This run uses the ASAP7 PDK with modified .lib files. The gates' delay, capacitance and power values were changed, so the results differ from those of the original ASAP7. The other PDK files (.lef, .gds, wire RC) are unchanged.

**src/rtl/pattern_detector.sv**
```systemverilog
`timescale 1ns/1ps
`default_nettype none
// +----------------------------------------------------------------------------+
// | pattern_detector: Moore serial pattern detector with match counter         |
// | Optional counter enabled by macro PATTERN_DETECTOR_COUNT_EN                |
// | Revision: 1.0                                                              |
// +----------------------------------------------------------------------------+
module pattern_detector #(
  parameter int                 PAT_LEN = 4,
  parameter logic [PAT_LEN-1:0] PATTERN = 4'b1101,
  parameter int                 OVERLAP = 1,
  parameter int                 CNT_W   = 8
) (
  input  logic                           clk,
  input  logic                           reset,
  input  logic                           P1,
  input  logic                           en,
  output logic                           z,
  output logic [$clog2(PAT_LEN+1)-1:0]   state_o,
  output logic [CNT_W-1:0]               match_count
);

  localparam int            SW     = $clog2(PAT_LEN + 1);
  localparam logic [SW-1:0] S0     = '0;
  localparam logic [SW-1:0] S_FULL = SW'(PAT_LEN);

  // Pattern bit at position idx counted from the first-received (MSB) end.
  function automatic logic pat_bit(input int idx);
    logic [PAT_LEN-1:0] t;
    t = PATTERN >> (PAT_LEN - 1 - idx);
    return t[0];
  endfunction

  // Longest pattern prefix that is a suffix of (first k pattern bits, b).
  function automatic int calc_next(input int k, input logic b);
    int   best;
    int   s;
    logic ok;
    logic sb;
    best = 0;
    if (OVERLAP == 0 && k == PAT_LEN) begin
      best = (b == pat_bit(0)) ? 1 : 0;
    end else begin
      for (int j = 1; j <= PAT_LEN; j++) begin
        if (j <= k + 1) begin
          ok = 1'b1;
          for (int i = 0; i < j; i++) begin
            s = k + 1 - j + i;
            if (s < k) sb = pat_bit(s);
            else       sb = b;
            if (sb != pat_bit(i)) ok = 1'b0;
          end
          if (ok) best = j;
        end
      end
    end
    return best;
  endfunction

  logic [SW-1:0] r_state;
  logic [SW-1:0] w_next;
  logic [SW-1:0] w_nxt0 [PAT_LEN+1];
  logic [SW-1:0] w_nxt1 [PAT_LEN+1];

  for (genvar k = 0; k <= PAT_LEN; k++) begin : g_trans
    localparam logic [SW-1:0] N0 = SW'(calc_next(k, 1'b0));
    localparam logic [SW-1:0] N1 = SW'(calc_next(k, 1'b1));
    assign w_nxt0[k] = N0;
    assign w_nxt1[k] = N1;
  end

  always_ff @(posedge clk or posedge reset) begin
    if (reset) r_state <= S0;
    else       r_state <= w_next;
  end

  always_comb begin
    w_next = r_state;
    if (en) begin
      w_next = S0;
      for (int k = 0; k <= PAT_LEN; k++) begin
        if (r_state == SW'(k)) w_next = P1 ? w_nxt1[k] : w_nxt0[k];
      end
    end
  end

  always_comb begin
    z       = (r_state == S_FULL);
    state_o = r_state;
  end

`ifdef PATTERN_DETECTOR_COUNT_EN
  logic [CNT_W-1:0] r_count;

  // Every enabled edge landing in S_FULL is a new match, including self-loops.
  always_ff @(posedge clk or posedge reset) begin
    if (reset)
      r_count <= '0;
    else if (en && (w_next == S_FULL) && (r_count != {CNT_W{1'b1}}))
      r_count <= r_count + CNT_W'(1);
  end

  assign match_count = r_count;
`else
  assign match_count = '0;
`endif

endmodule
`default_nettype wire

```
**config.mk**
```make
export PLATFORM = asap7
export DESIGN_NAME = pattern_detector
export DESIGN_NICKNAME = d
export VERILOG_FILES = /design/src/rtl/pattern_detector.sv
export SDC_FILE = /design/constraint.sdc
export NUM_CORES = 1
export LEC_CHECK = 0
export BUFFER_PORTS_ARGS = -buffer_cell BUFx2_ASAP7_75t_R
export CORE_AREA = 1 1 5.1 5.3
export CORNER = TC
export CTS_BUF_LIST = BUFx4_ASAP7_75t_R BUFx8_ASAP7_75t_R
export CTS_CLUSTER_DIAMETER = 10
export DETAILED_ROUTE_END_ITERATION = 8
export DIE_AREA = 0 0 6.1 6.3
export HOLD_SLACK_MARGIN = 12.0
export RECOVER_POWER = 50
export SYNTH_ARGS = -nofsm -noshare
export SYNTH_HDL_FRONTEND = slang
export SYNTH_SLANG_ARGS = --single-unit
export TC_NLDM_LIB_FILES = /design/modified/asap7sc7p5t_AO_RVT_TT_nldm_211120.lib /design/modified/asap7sc7p5t_INVBUF_RVT_TT_nldm_220122.lib /design/modified/asap7sc7p5t_OA_RVT_TT_nldm_211120.lib /design/modified/asap7sc7p5t_SIMPLE_RVT_TT_nldm_211120.lib /design/modified/asap7sc7p5t_SEQ_RVT_TT_nldm_220123.lib
```
**constraint.sdc**
```tcl
# times in ps, capacitances in fF
create_clock -name clk -period 119 [get_ports clk]
set_clock_uncertainty 10 [all_clocks]
set_input_delay 11.9 -clock clk [delete_from_list [all_inputs] [get_ports clk]]
set_output_delay 11.9 -clock clk [all_outputs]
set_load 0.5 [all_outputs]
```
**asap7_excerpts/config.mk**
```make
# Some lines of asap7/config.mk
# A value set with ?= is a default, which the design's own settings replace.
export DONT_USE_CELLS          = *x1p*_ASAP7* *xp*_ASAP7*
export DONT_USE_CELLS          += SDF* ICG*
export IO_PLACER_H             ?= M4
export IO_PLACER_V             ?= M5
export MIN_ROUTING_LAYER       ?= M2
export MIN_CLK_ROUTING_LAYER   ?= M4
export MAX_ROUTING_LAYER       ?= M7
```
**asap7_excerpts/tech.lef**
```lef
# Some lines of asap7/lef/asap7_tech_1x_201209.lef
LAYER M1
  TYPE ROUTING ;
  DIRECTION VERTICAL ;
  PITCH 0.036 ;
  WIDTH 0.018 ;
END M1
LAYER M2
  TYPE ROUTING ;
  DIRECTION HORIZONTAL ;
  WIDTH 0.018 ;
  PITCH 0.045 0.036 ;
END M2
LAYER M3
  TYPE ROUTING ;
  DIRECTION VERTICAL ;
  PITCH 0.036 ;
  WIDTH 0.018 ;
END M3
LAYER M4
  TYPE ROUTING ;
  DIRECTION HORIZONTAL ;
  PITCH 0.048 ;
  WIDTH 0.024 ;
END M4
LAYER M5
  TYPE ROUTING ;
  DIRECTION VERTICAL ;
  PITCH 0.048 ;
  WIDTH 0.024 ;
END M5
LAYER M6
  TYPE ROUTING ;
  DIRECTION HORIZONTAL ;
  PITCH 0.064 ;
  WIDTH 0.032 ;
END M6
LAYER M7
  TYPE ROUTING ;
  DIRECTION VERTICAL ;
  PITCH 0.064 ;
  WIDTH 0.032 ;
  TYPE ROUTING ;
  DIRECTION VERTICAL ;
END M7
# Some lines of asap7/lef/asap7sc7p5t_28_R_1x_220121a.lef
SITE asap7sc7p5t
  CLASS CORE ;
  SIZE 0.054 BY 0.270 ;
END asap7sc7p5t
```
**asap7_excerpts/setRC.tcl**
```tcl
# Some lines of asap7/setRC.tcl
# Resistance in kohm and capacitance in fF, per um of wire. Final timing uses extracted values instead.
set_layer_rc -layer M2 -resistance 4.62311E-02 -capacitance 1.84542E-01
set_layer_rc -layer M3 -resistance 3.63251E-02 -capacitance 1.53955E-01
set_layer_rc -layer M4 -resistance 2.03083E-02 -capacitance 1.89434E-01
set_layer_rc -layer M5 -resistance 1.93005E-02 -capacitance 1.71593E-01
set_layer_rc -layer M6 -resistance 1.18619E-02 -capacitance 1.76146E-01
set_layer_rc -layer M7 -resistance 1.25311E-02 -capacitance 1.47030E-01
set_wire_rc -signal -resistance 3.23151E-02 -capacitance 1.73323E-01
set_wire_rc -clock -resistance 5.13971E-02 -capacitance 1.44549E-01
```
**asap7_excerpts/modified/cells.lib**
```liberty
/* modified .lib (not the original values) */
/* An excerpt, not the whole library; the values are the modified ones that the flow read. Cells:
   for some kinds of gate, the type with the most instances after synthesis of run 1. Some cells of
   the worst setup path after synthesis of run 1 are included. Delay tables are given for some arcs
   of that path, cut to the rows and columns near its slews and loads. Where several tables fit an
   arc's edges, the slowest sets its delay; tables that set no delay on this path are left out. The
   other tables are samples, cut to their first index points. All files have the units and
   conditions of the first. Other cells, attributes and tables are omitted. */
/* /design/modified/asap7sc7p5t_AO_RVT_TT_nldm_211120.lib (modified) */
library (asap7sc7p5t_AO_RVT_TT_nldm_211120) {
  delay_model : table_lookup;
  capacitive_load_unit (1,ff);
  leakage_power_unit : "1pW";
  time_unit : "1ps";
  voltage_unit : "1V";
  nom_voltage : 0.7;
  lu_table_template (delay_template_7x7_x1) {
    variable_1 : input_net_transition;
    variable_2 : total_output_net_capacitance;
  }
  power_lut_template (power_template_7x7_x1) {
    variable_1 : input_transition_time;
    variable_2 : total_output_net_capacitance;
  }
  cell (AO21x2_ASAP7_75t_R) {
    area : 0.10206;
    leakage_power () {
      value : 112.472;
    }
    pin (Y) {
      direction : output;
      function : "(A1 * A2) + (B)";
      timing () {
        related_pin : "B";
        timing_sense : positive_unate;
        timing_type : combinational;
        when : "(!A1 * A2)";
        cell_rise (delay_template_7x7_x1) {
          index_1 ("5, 10, 20, 40");
          index_2 ("1.44, 2.88");
          values ( \
            "7.8164, 9.4557", \
            "8.7237, 10.3709", \
            "10.3463, 11.9803", \
            "12.886, 14.5061" \
          );
        }
      }
      internal_power () {
        related_pin : "B";
        when : "(!A1 * !A2)";
        rise_power (power_template_7x7_x1) {
          index_1 ("5, 10");
          index_2 ("1.44, 2.88, 5.76");
          values ( \
            "0.192657, 0.202247, 0.210836", \
            "0.188548, 0.19769, 0.206681" \
          );
        }
      }
    }
    pin (A1) {
      direction : input;
      capacitance : 0.517395;
    }
    pin (A2) {
      direction : input;
      capacitance : 0.531774;
    }
    pin (B) {
      direction : input;
      capacitance : 0.532375;
    }
  }
}
/* /design/modified/asap7sc7p5t_INVBUF_RVT_TT_nldm_220122.lib (modified) */
library (asap7sc7p5t_INVBUF_RVT_TT_nldm_211120) {
  lu_table_template (delay_template_7x7_x1) {
    variable_1 : input_net_transition;
    variable_2 : total_output_net_capacitance;
  }
  power_lut_template (power_template_7x7_x1) {
    variable_1 : input_transition_time;
    variable_2 : total_output_net_capacitance;
  }
  cell (BUFx2_ASAP7_75t_R) {
    area : 0.0729;
    leakage_power () {
      value : 57.2989;
    }
    pin (Y) {
      direction : output;
      function : "A";
      timing () {
        related_pin : "A";
        timing_sense : positive_unate;
        timing_type : combinational;
        cell_rise (delay_template_7x7_x1) {
          index_1 ("5, 10, 20");
          index_2 ("1.44, 2.88, 5.76");
          values ( \
            "14.2255, 17.0106, 22.0294", \
            "15.7187, 18.4453, 23.5561", \
            "18.4324, 21.1775, 26.1741" \
          );
        }
      }
      internal_power () {
        related_pin : "A";
        rise_power (power_template_7x7_x1) {
          index_1 ("5, 10, 20");
          index_2 ("1.44, 2.88");
          values ( \
            "0.272855, 0.285903", \
            "0.267132, 0.279097", \
            "0.255221, 0.262859" \
          );
        }
      }
    }
    pin (A) {
      direction : input;
      capacitance : 0.496879;
    }
  }
  cell (INVx1_ASAP7_75t_R) {
    area : 0.04374;
    leakage_power () {
      value : 26.091;
    }
    pin (Y) {
      direction : output;
      function : "!A";
      timing () {
        related_pin : "A";
        timing_sense : negative_unate;
        timing_type : combinational;
        cell_rise (delay_template_7x7_x1) {
          index_1 ("5, 10");
          index_2 ("0.72, 1.44");
          values ( \
            "4.14429, 5.90475", \
            "5.21962, 6.96954" \
          );
        }
      }
    }
    pin (A) {
      direction : input;
      capacitance : 0.77491;
    }
  }
}
/* /design/modified/asap7sc7p5t_SIMPLE_RVT_TT_nldm_211120.lib (modified) */
library (asap7sc7p5t_SIMPLE_RVT_TT_nldm_211120) {
  lu_table_template (delay_template_7x7_x1) {
    variable_1 : input_net_transition;
    variable_2 : total_output_net_capacitance;
  }
  cell (AND4x1_ASAP7_75t_R) {
    area : 0.10206;
    leakage_power () {
      value : 65.4107;
    }
    pin (Y) {
      direction : output;
      function : "(A * B * C * D)";
      timing () {
        related_pin : "D";
        timing_sense : positive_unate;
        timing_type : combinational;
        cell_rise (delay_template_7x7_x1) {
          index_1 ("5, 10, 20");
          index_2 ("0.72, 1.44, 2.88");
          values ( \
            "23.9668, 27.3367, 32.9957", \
            "24.7025, 28.0721, 33.7267", \
            "25.9649, 29.329, 34.9798" \
          );
        }
      }
    }
    pin (A) {
      direction : input;
      capacitance : 0.570835;
    }
    pin (B) {
      direction : input;
      capacitance : 0.53042;
    }
    pin (C) {
      direction : input;
      capacitance : 0.527332;
    }
    pin (D) {
      direction : input;
      capacitance : 0.545068;
    }
  }
  cell (TIEHIx1_ASAP7_75t_R) {
    area : 0.04374;
    leakage_power () {
      value : 0.499795;
    }
    pin (H) {
      direction : output;
      function : "1";
    }
  }
  cell (XNOR2x1_ASAP7_75t_R) {
    area : 0.17496;
    leakage_power () {
      value : 109.204;
    }
    pin (Y) {
      direction : output;
      function : "(A * B) + (!A * !B)";
    }
    pin (A) {
      direction : input;
      capacitance : 1.47397;
    }
    pin (B) {
      direction : input;
      capacitance : 1.47086;
    }
  }
  cell (XOR2x1_ASAP7_75t_R) {
    area : 0.17496;
    pin (Y) {
      direction : output;
      function : "(A * !B) + (!A * B)";
      timing () {
        related_pin : "A";
        timing_sense : positive_unate;
        timing_type : combinational;
        when : "!B";
        cell_rise (delay_template_7x7_x1) {
          index_1 ("10, 20, 40");
          index_2 ("0.72, 1.44, 2.88");
          values ( \
            "12.4736, 14.5137, 18.4016", \
            "14.5953, 16.615, 20.4896", \
            "17.6787, 19.6964, 23.5647" \
          );
        }
      }
    }
    pin (A) {
      direction : input;
      capacitance : 1.47343;
    }
    pin (B) {
      direction : input;
      capacitance : 1.4769;
    }
  }
}
/* /design/modified/asap7sc7p5t_SEQ_RVT_TT_nldm_220123.lib (modified) */
library (asap7sc7p5t_SEQ_RVT_TT_nldm_220123) {
  lu_table_template (delay_template_7x7) {
    variable_1 : input_net_transition;
    variable_2 : total_output_net_capacitance;
  }
  power_lut_template (passive_power_template_7x1) {
    variable_1 : input_transition_time;
  }
  cell (DFFASRHQNx1_ASAP7_75t_R) {
    area : 0.37908;
    leakage_power () {
      value : 135.621;
    }
    pin (QN) {
      direction : output;
      function : "IQN";
      timing () {
        related_pin : "CLK";
        timing_sense : non_unate;
        timing_type : rising_edge;
        cell_rise (delay_template_7x7) {
          index_1 ("5, 10");
          index_2 ("2.88, 5.76");
          values ( \
            "41.601, 50.6296", \
            "42.7075, 51.7366" \
          );
        }
      }
    }
    pin (CLK) {
      direction : input;
      capacitance : 0.476786;
      internal_power () {
        when : "(!D * !RESETN * !SETN * !QN)";
        rise_power (passive_power_template_7x1) {
          index_1 ("5, 10, 20");
          values ( \
            "0.248323, 0.24562, 0.241082" \
          );
        }
      }
    }
    pin (D) {
      direction : input;
      capacitance : 0.578529;
    }
    pin (RESETN) {
      direction : input;
      capacitance : 0.761984;
    }
    pin (SETN) {
      direction : input;
      capacitance : 1.11183;
    }
    ff (IQN,IQNN) {
      clear : "!SETN";
      clocked_on : "CLK";
      next_state : "!D";
      preset : "!RESETN";
    }
  }
}
```
(results with the modified .lib)
The excerpt's cells in the synthesized netlist of run 1
{"cell_type": "BUFx2", "count": 8, "total_area_um2": 0.583}
{"cell_type": "DFFASRHQNx1", "count": 3, "total_area_um2": 1.137}
{"cell_type": "AO21x2", "count": 3, "total_area_um2": 0.306}
{"cell_type": "INVx1", "count": 3, "total_area_um2": 0.131}
{"cell_type": "AND4x1", "count": 2, "total_area_um2": 0.204}
{"cell_type": "XNOR2x1", "count": 1, "total_area_um2": 0.175}
{"cell_type": "XOR2x1", "count": 1, "total_area_um2": 0.175}
{"cell_type": "TIEHIx1", "count": 1, "total_area_um2": 0.044}
{"cell_type": "types not in the excerpt (5)", "count": 6, "total_area_um2": 0.481}
{"cell_type": "total", "count": 28, "total_area_um2": 3.237}

Slew, load and delay along the worst setup path after synthesis of run 1
OpenSTA, ideal clock, no wires.
{"block": "synth_path_start", "path_kind": "reg-to-reg", "launch_clock_arrival_ps": 0.0}
{"cell_type": "DFFASRHQNx1", "arc": "CLK to QN", "edge_in_out": "rise to rise", "input_slew_ps": 0.0, "fanout": 5, "output_load_fF": 5.29, "arc_delay_ps": 48.1}
{"cell_type": "XOR2x1", "arc": "A to Y", "edge_in_out": "rise to rise", "input_slew_ps": 38.0, "fanout": 1, "output_load_fF": 0.55, "arc_delay_ps": 16.9}
{"cell_type": "AND4x1", "arc": "D to Y", "edge_in_out": "rise to rise", "input_slew_ps": 11.3, "fanout": 1, "output_load_fF": 0.53, "arc_delay_ps": 24.0}
{"cell_type": "AO21x2", "arc": "B to Y", "edge_in_out": "rise to rise", "input_slew_ps": 10.8, "fanout": 1, "output_load_fF": 0.58, "arc_delay_ps": 7.9}
{"block": "synth_path_end", "arrival_ps": 96.8, "t_required_ps": 97.5, "path_slack_ps": 0.7}

(results with the modified .lib)
==> results of run 1 <==
==> placed cells by master, fill, tap and decap left out <==
cell type    count
AND4x1           2
TIEHIx1          3
AND3x1           1
AO21x1           1
BUFx2           12
AO21x2           3
DFFASRHQNx1      3
AND5x2           1
BUFx4            4
INVx1            3
TIELOx1          8
INVx3            2
XNOR2x1          1
BUFx6f           4
BUFx3            7
XOR2x1           1
==> cell type report <==
type / instances / area, um2 / share of cell area
sequential: 3 / 1.14 / 0.173
clock buffer: 4 / 0.408 / 0.0621
tap: 30 / 0.875 / 0.133
tie: 11 / 0.481 / 0.0732
inverter: 5 / 0.277 / 0.0421
timing repair buffer: 23 / 2.07 / 0.315
multi-input combinational: 10 / 1.33 / 0.202
==> worst register-to-register path, stage by stage, from the launching register on <==
cell and delay, ps:
DFFASRHQNx1 46, BUFx3 21, XNOR2x1 14, AND4x1 22, AO21x2 8
==> cell families after synthesis <==
kind of cell	count (synthesis)
xor+xnor	2
simple gates	4
compound gates	4
flops	3
other cells	2
buf+inv	13
==> what timing repair did <==
item	CTS	global route
gates resized for setup	8	1
pin swaps	4	2
hold buffers	9	0
hold endpoints to repair	6	0
endpoints found under the setup margin	7	7
setup buffers	3	1
==> cell usage after synthesis, drive strengths merged <==
cell,instances
TIELO,1
INV,5
AND5,1
AO21,4
BUF,8
AND3,1
DFFASRHQN,3
XOR2,1
AND4,2
TIEHI,1
XNOR2,1
==> stage by stage <==
stage | instances | util | total power [mW] | hold WS (ps) | area, um2
global route | 86 | 0.401 | 0.352 | 17.7 | 6.58
global placement | 69 | 0.286 | 0.157 | 7.52 | 4.69
CTS | 85 | 0.385 | 0.336 | 13.5 | 6.31
floorplan | 37 | - | 0.115 | -6.85 | 3.63
finish | 86 | 0.401 | 0.342 | 16.3 | 6.58
detailed placement | 69 | 0.286 | 0.158 | 7.37 | 4.69
==> where the power goes <==
group          internal (mW)  total [mW]  switching, mW  leakage, nW
Clock                 0.0933       0.109         0.0154        0.201
Combinational          0.134       0.180         0.0463         2.10
Sequential            0.0376      0.0525         0.0149        0.222
Total                  0.265       0.342         0.0766         2.52
==> how the worst min path moves through the flow <==
stage / from / to / slack (ps)
global placement: reset / state_o[2]$_DFFE_PP0P_ / 8
finish: en / state_o[0]$_DFFE_PP0P_ / 16
global route: en / state_o[0]$_DFFE_PP0P_ / 18
detailed placement: reset / state_o[1]$_DFFE_PP0P_ / 7
CTS: en / state_o[0]$_DFFE_PP0P_ / 13
floorplan: reset / state_o[0]$_DFFE_PP0P_ / -7
==> metal layers <==
layer  vias up  routed length [um]  part of all wire
M1         122                   -                 -
M6           0                   0                 0
M5           0                   6             0.068
M2         155                  21              0.24
M4          12                  14              0.16
M7           -                   0                 0
M3          26                  45              0.51
==> qor.yml, run 1 <==
arrival_ps: 118
synth-simple-area-share: 0.126
grt-ovfl-total: 0
ys_types: 13
avgSynthCellArea_um2: 0.116
postRouteWirelength_um: 88
numCtsBuffers: 3
start_kind: "register"
period_needed_ps: 140
cts_tree: "done"
violations: "negative setup slack"
drt_first_pass_iters: 1
synth_warnings: 1
yosys-top-cells-area: "DFFASRHQNx1, BUFx2, AO21x2"
post-route-period-util: 1.17
netlist_area_um2: 3.24
io_pins: 16
crit_chain: "AND3x1 > BUFx3"
grt_pass1_wl_um: 132
n_fill_cell: 109
via_per_inst: 3.66
finalHoldViolCount: 0
setup.worst_path.start: "state_o[1]$_DFFE_PP0P_"
dp_hpwl_um: 54.4
synth_comb_area_leader: "buffers and inverters"
io_buffers: 7
cp.buffers_inverters: 1
track_usage: 0.0310
regToRegEndpoint: "state_o[0]$_DFFE_PP0P_"
clkLatencyLatePin_ps: 36
drc: 0
synth_cells: 28
place.gp.congestion: 0.459
setup_viol: 6
dieArea_um2: 38.4
gr-usage-m3: 0.0570
critPathKind: "reg2out"
wl_per_cell_um: 1.02
min_path_cells: 5
reg2regPathDepth: 4
cp-end-kind: "output port"
vias: 315
synth_seq_cells: 3
coreArea_um2: 16.4
clockBufferDepth: 2
diodes: 0
die_w_um: 6.10
drive_above_1_share: 0.589
cts_max_level: 1
finalSetupTns_ps: -91.7
clockRootBuffer: "BUFx4"
die_y_um: 6.30
reg2reg_from: "state_o[1]$_DFFE_PP0P_"
use_m2: 0.0401
synth-compound-area-share: 0.122
clk_pin_slew_worst_paths_ps: 8
busiest_layer: "M3"
drv_cap: 0
num_rows: 15
largest_reg_flops: 3
synth_top_area_cell: "DFFASRHQNx1"
synthXorXnorAreaFrac: 0.108
cts_sinks: 3
nets: 61
worst_slack_ps: -20.7
slowest_stage: "DFFASRHQNx1"
cp_top_family: "flip-flops"
slew_headroom: 0.899
power_leakage_nw: 2.52
synth_top_area_share: 0.351
grt_pass1_vias: 353
status: "finished, violations left"
grt_max_degree: 5
use_m4: 0.0229
rsz0062_at_grt: "true"
r2r_slack_ps: -11
critPathMaxFanout: 3
seq_area_frac_synth: 0.351
crit_cells: 2
pre_cts_ws_ps: -3.53
max_stage_delay_ps: 46
clock.fmax_mhz: 7160
slew_viol_final: 0
initial_core_util: 0.197
drt.antenna.violating_nets: 0
powerDensity_mw_per_mm2: 52000
worst_slew_pin_slew_ps: 32.4
synthToLayoutAreaGrowth_pct: 103
drt_iter0_markers: 0
setup.worst_path.end: "z"
worstHoldPathType: "in2reg"
ir_drop_v: 0.00978
crit_required_ps: 97
synthAdderAreaFrac: 0
No activity file was read; power rests on OpenSTA's default activity.
==> run 2: changes to the inputs <==
==> constraint.sdc (replaced) <==
# times in ps, capacitances in fF
create_clock -name clk -period 150 [get_ports clk]
set_clock_uncertainty 10 [all_clocks]
set_input_delay 15 -clock clk [delete_from_list [all_inputs] [get_ports clk]]
set_output_delay 15 -clock clk [all_outputs]
set_load 0.5 [all_outputs]
(results with the modified .lib)
==> qor.yml, run 2 (synthesis gave the netlist of run 1 again) <==
status: "completed"
critPathKind: "reg2out"
rsz0062_at_grt: "false"
slew_viol_final: 0
die_w_um: 6.10
finalHoldViolCount: 0
clkLatencyLatePin_ps: 36
finalSetupTns_ps: 0
drc: 0
drv_cap: 0
final_cell_mix: "BUFx2, TIELOx1, BUFx4"
nets: 55
cp_top_family: "flip-flops"
grt_pass1_vias: 313
initial_core_util: 0.197
cts_sinks: 3
n_fill_cell: 108
critPathMaxFanout: 3
die_y_um: 6.30
drt_iter0_markers: 0
clock.fmax_mhz: 6980
vias: 282
clockBufferDepth: 2
place.gp.congestion: 0.473
power_leakage_nw: 1.90
max_stage_delay_ps: 39
crit_required_ps: 125
slew_headroom: 0.927
start_kind: "register"
final_cells: 80
ir_drop_v: 0.0101
cts_max_level: 1
grt-ovfl-total: 0
arrival_ps: 118
dp_hpwl_um: 53.9
powerDensity_mw_per_mm2: 39600
largest_reg_flops: 3
wl_m3_um: 33
seq_area_um2: 1.14
grt_pass1_wl_um: 123
drt.antenna.violating_nets: 0
slowest_stage: "DFFASRHQNx1"
synthToLayoutAreaGrowth_pct: 74.8
worst_hold_slack_ps: 12.3
multi_input_area_um2: 1.15
clockRootBuffer: "BUFx4"
io_buffers: 7
cp-end-kind: "output port"
track_usage: 0.0273
finalPower_mw: 0.224
postRouteWirelength_um: 73
worst_slew_pin_slew_ps: 23.4
final_common_cell: "BUFx2"
drt_first_pass_iters: 1
cp.buffers_inverters: 2
num_rows: 15
dr_wl_m4_um: 13
drive_above_1_share: 0.520
clk_pin_slew_worst_paths_ps: 8
grt_max_degree: 5
io_pins: 16
coreArea_um2: 16.4
via_per_inst: 3.53
dieArea_um2: 38.4
period_needed_ps: 143
post-route-period-util: 0.956
setup_viol: 0
numCtsBuffers: 3
cts_tree: "done"
placed_cells: 66
crit_chain: "INVx1 > AND3x1 > BUFx2"
diodes: 0
worstHoldPathType: "in2async"
m2Wirelength_um: 22
wl_per_cell_um: 0.913
run 2: path summary, 6_finish.rpt:
check,start,endpoint,slack [ps],depth (start not counted)
max in group asynchronous,reset,state_o[0]$_DFFE_PP0P_,107,5
max reg2reg,state_o[1]$_DFFE_PP0P_,state_o[0]$_DFFE_PP0P_,15,5
min in group clk,en,state_o[2]$_DFFE_PP0P_,12,4
min,reset,state_o[2]$_DFFE_PP0P_,12,5
min reg2reg,state_o[2]$_DFFE_PP0P_,state_o[2]$_DFFE_PP0P_,37,2
max,state_o[2]$_DFFE_PP0P_,z,7,3
run 2: power by group:
group          internal [mW]  switching, mW  total (mW)
registers             0.0298        0.00514      0.0349
logic                 0.0679         0.0355       0.103
clock network         0.0740         0.0117      0.0857
total                  0.172         0.0523       0.224
run 2: timing repair:
| item | CTS | global route |
|---|---|---|
| setup endpoints to repair | 1 | 1 |
| hold buffers | 7 | 0 |
| endpoints found under the hold margin | 6 | 0 |
| setup buffers | 2 | 1 |
| resized for setup | 0 | 0 |
run 2: layout make-up:
class,instances,share of cell area
Timing Repair Buffer,17,0.235
Multi-Input combinational cell,10,0.204
Sequential cell,3,0.201
Tap cell,30,0.155
Tie cell,11,0.0851
Clock buffer,4,0.0722
Inverter,5,0.0490
run 2: per-stage QoR:
| step | setup slack (ps) | util | instance area, um2 |
|---|---|---|---|
| after detailed placement | 27.9 | 0.270 | 4.43 |
| after CTS | 1.11 | 0.340 | 5.58 |
| after global routing | 2.52 | 0.345 | 5.66 |
| after floorplan | 31.7 | - | 3.63 |
| final | 6.65 | 0.345 | 5.66 |
| after global placement | 28.2 | 0.270 | 4.43 |
run 2: worst min-delay path, cell delays in order:
cell	delay, ps
BUFx2	12
BUFx2	14
BUFx2	14
INVx1	4
BUFx2	16
run 2: metal layers:
metal	part of all wire	GRT usage	vias up
M6	0	0	0
M2	0.30	0.0412	144
M3	0.45	0.0464	23
M4	0.18	0.0344	6
M1	-	-	109
M5	0.055	0.0163	0
M7	0	0	-
==> run 3: changes to the inputs <==
--- a/config.mk
+++ b/config.mk
@@ -14,6 +14,7 @@
 export DIE_AREA = 0 0 6.1 6.3
 export HOLD_SLACK_MARGIN = 12.0
 export RECOVER_POWER = 50
+export SKIP_LAST_GASP = 1
 export SYNTH_ARGS = -nofsm -noshare
 export SYNTH_HDL_FRONTEND = slang
 export SYNTH_SLANG_ARGS = --single-unit
==> constraint.sdc (replaced) <==
# times in ps, capacitances in fF
create_clock -name clk -period 170 [get_ports clk]
set_clock_uncertainty 10 [all_clocks]
set_input_delay 17 -clock clk [delete_from_list [all_inputs] [get_ports clk]]
set_output_delay 17 -clock clk [all_outputs]
set_load 0.5 [all_outputs]
(results with the modified .lib)
==> qor.yml, run 3 (synthesis gave the netlist of run 1 again) <==
status: "completed"
use_m4: 0.0195
worst_hold_slack_ps: 14.0
m2Wirelength_um: 20
die_y_um: 6.30
clockRootBuffer: "BUFx4"
die_w_um: 6.10
diodes: 0
clkLatencyLatePin_ps: 36
ir_drop_v: 0.00432
grt-ovfl-total: 0
postRouteWirelength_um: 66
critPathMaxFanout: 5
dr_wl_m4_um: 11
clock.fmax_mhz: 6340
post_cts_resized: 0
cts_sinks: 3
multi_input_area_um2: 1.15
crit_required_ps: 143
final_cell_mix: "BUFx2, TIELOx1, BUFx4"
grt_max_degree: 6
io_pins: 16
drc: 0
powerDensity_mw_per_mm2: 33000
cts_tree: "done"
gr-usage-m3: 0.0382
utilization: 0.331
numCtsBuffers: 3
final_common_cell: "BUFx2"
drive_above_1_share: 0.500
slew_viol_final: 0
critPathKind: "reg2out"
finalSetupTns_ps: 0
slew_headroom: 0.864
drv_cap: 0
clk_pin_slew_worst_paths_ps: 8
via_per_inst: 3.44
vias: 268
coreArea_um2: 16.4
place.gp.congestion: 0.470
worst_slack_ps: 12.2
initial_core_util: 0.197
n_fill_cell: 107
finalHoldViolCount: 0
final_cells: 78
nets: 53
worstHoldPathType: "in2async"
drt_iter0_markers: 0
clockBufferDepth: 2
wl_m3_um: 27
arrival_ps: 131
cts_max_level: 1
grt_pass1_wl_um: 107
dieArea_um2: 38.4
cp-end-kind: "output port"
setup_viol: 0
largest_reg_flops: 3
placed_cells: 66
num_rows: 15
drt_first_pass_iters: 1
dp_hpwl_um: 50.2
rsz0062_at_grt: "false"
busiest_layer: "M3"
start_kind: "register"
track_usage: 0.0252
synthToLayoutAreaGrowth_pct: 67.6
pre_cts_ws_ps: 47.4
period_needed_ps: 158
io_buffers: 7
wl_per_cell_um: 0.846
power_leakage_nw: 1.71
grt_pass1_vias: 288
use_m2: 0.0370
drt.antenna.violating_nets: 0
seq_area_um2: 1.14
post-route-period-util: 0.928
worst_slew_pin_slew_ps: 43.7
run 3: area by class of cell:
cell class,instances,area share
multi-input cells,10,0.212
tie cells,11,0.0887
clock buffers,4,0.0753
flip-flops and latches,3,0.210
inverters,5,0.0511
well taps,30,0.161
repair buffers,15,0.202
run 3: what timing repair did:
action                    CTS  global route
hold buffers                8             0
hold endpoints to repair    6             0
setup buffers               0             0
run 3: stage by stage:
stage	instance area [um2]	total power, mW
CTS	5.42	0.180
global placement	4.43	0.0946
detailed placement	4.43	0.0950
finish	5.42	0.179
floorplan	3.63	0.0808
global route	5.42	0.185
run 3: per-layer routing:
layer / vias to the layer above / share of wire
M4: 11 / 0.17
M7: - / 0
M2: 131 / 0.30
M6: 0 / 0
M1: 105 / -
M3: 21 / 0.41
M5: 0 / 0.091
run 3: path summary, 6_finish.rpt:
path,startpoint,end,slack [ps],cells after the start
max,state_o[2]$_DFFE_PP0P_,z,12,3
min,reset,state_o[1]$_DFFE_PP0P_,14,5
max reg2reg,state_o[1]$_DFFE_PP0P_,state_o[0]$_DFFE_PP0P_,36,4
min reg2reg,state_o[1]$_DFFE_PP0P_,state_o[1]$_DFFE_PP0P_,45,2
max in group asynchronous,reset,state_o[0]$_DFFE_PP0P_,126,5
min in group clk,P1,state_o[1]$_DFFE_PP0P_,16,4
run 3: critical path: stages (launching register included):
cell         delay, ps
DFFASRHQNx1         48
INVx1               13
AND3x1              20
BUFx2               14
run 3: report_power, final:
group	switching (mW)	internal, mW	leakage, nW
clock network	0.0102	0.0653	0.201
logic	0.0170	0.0439	1.29
registers	0.0160	0.0264	0.222
total	0.0433	0.136	1.71
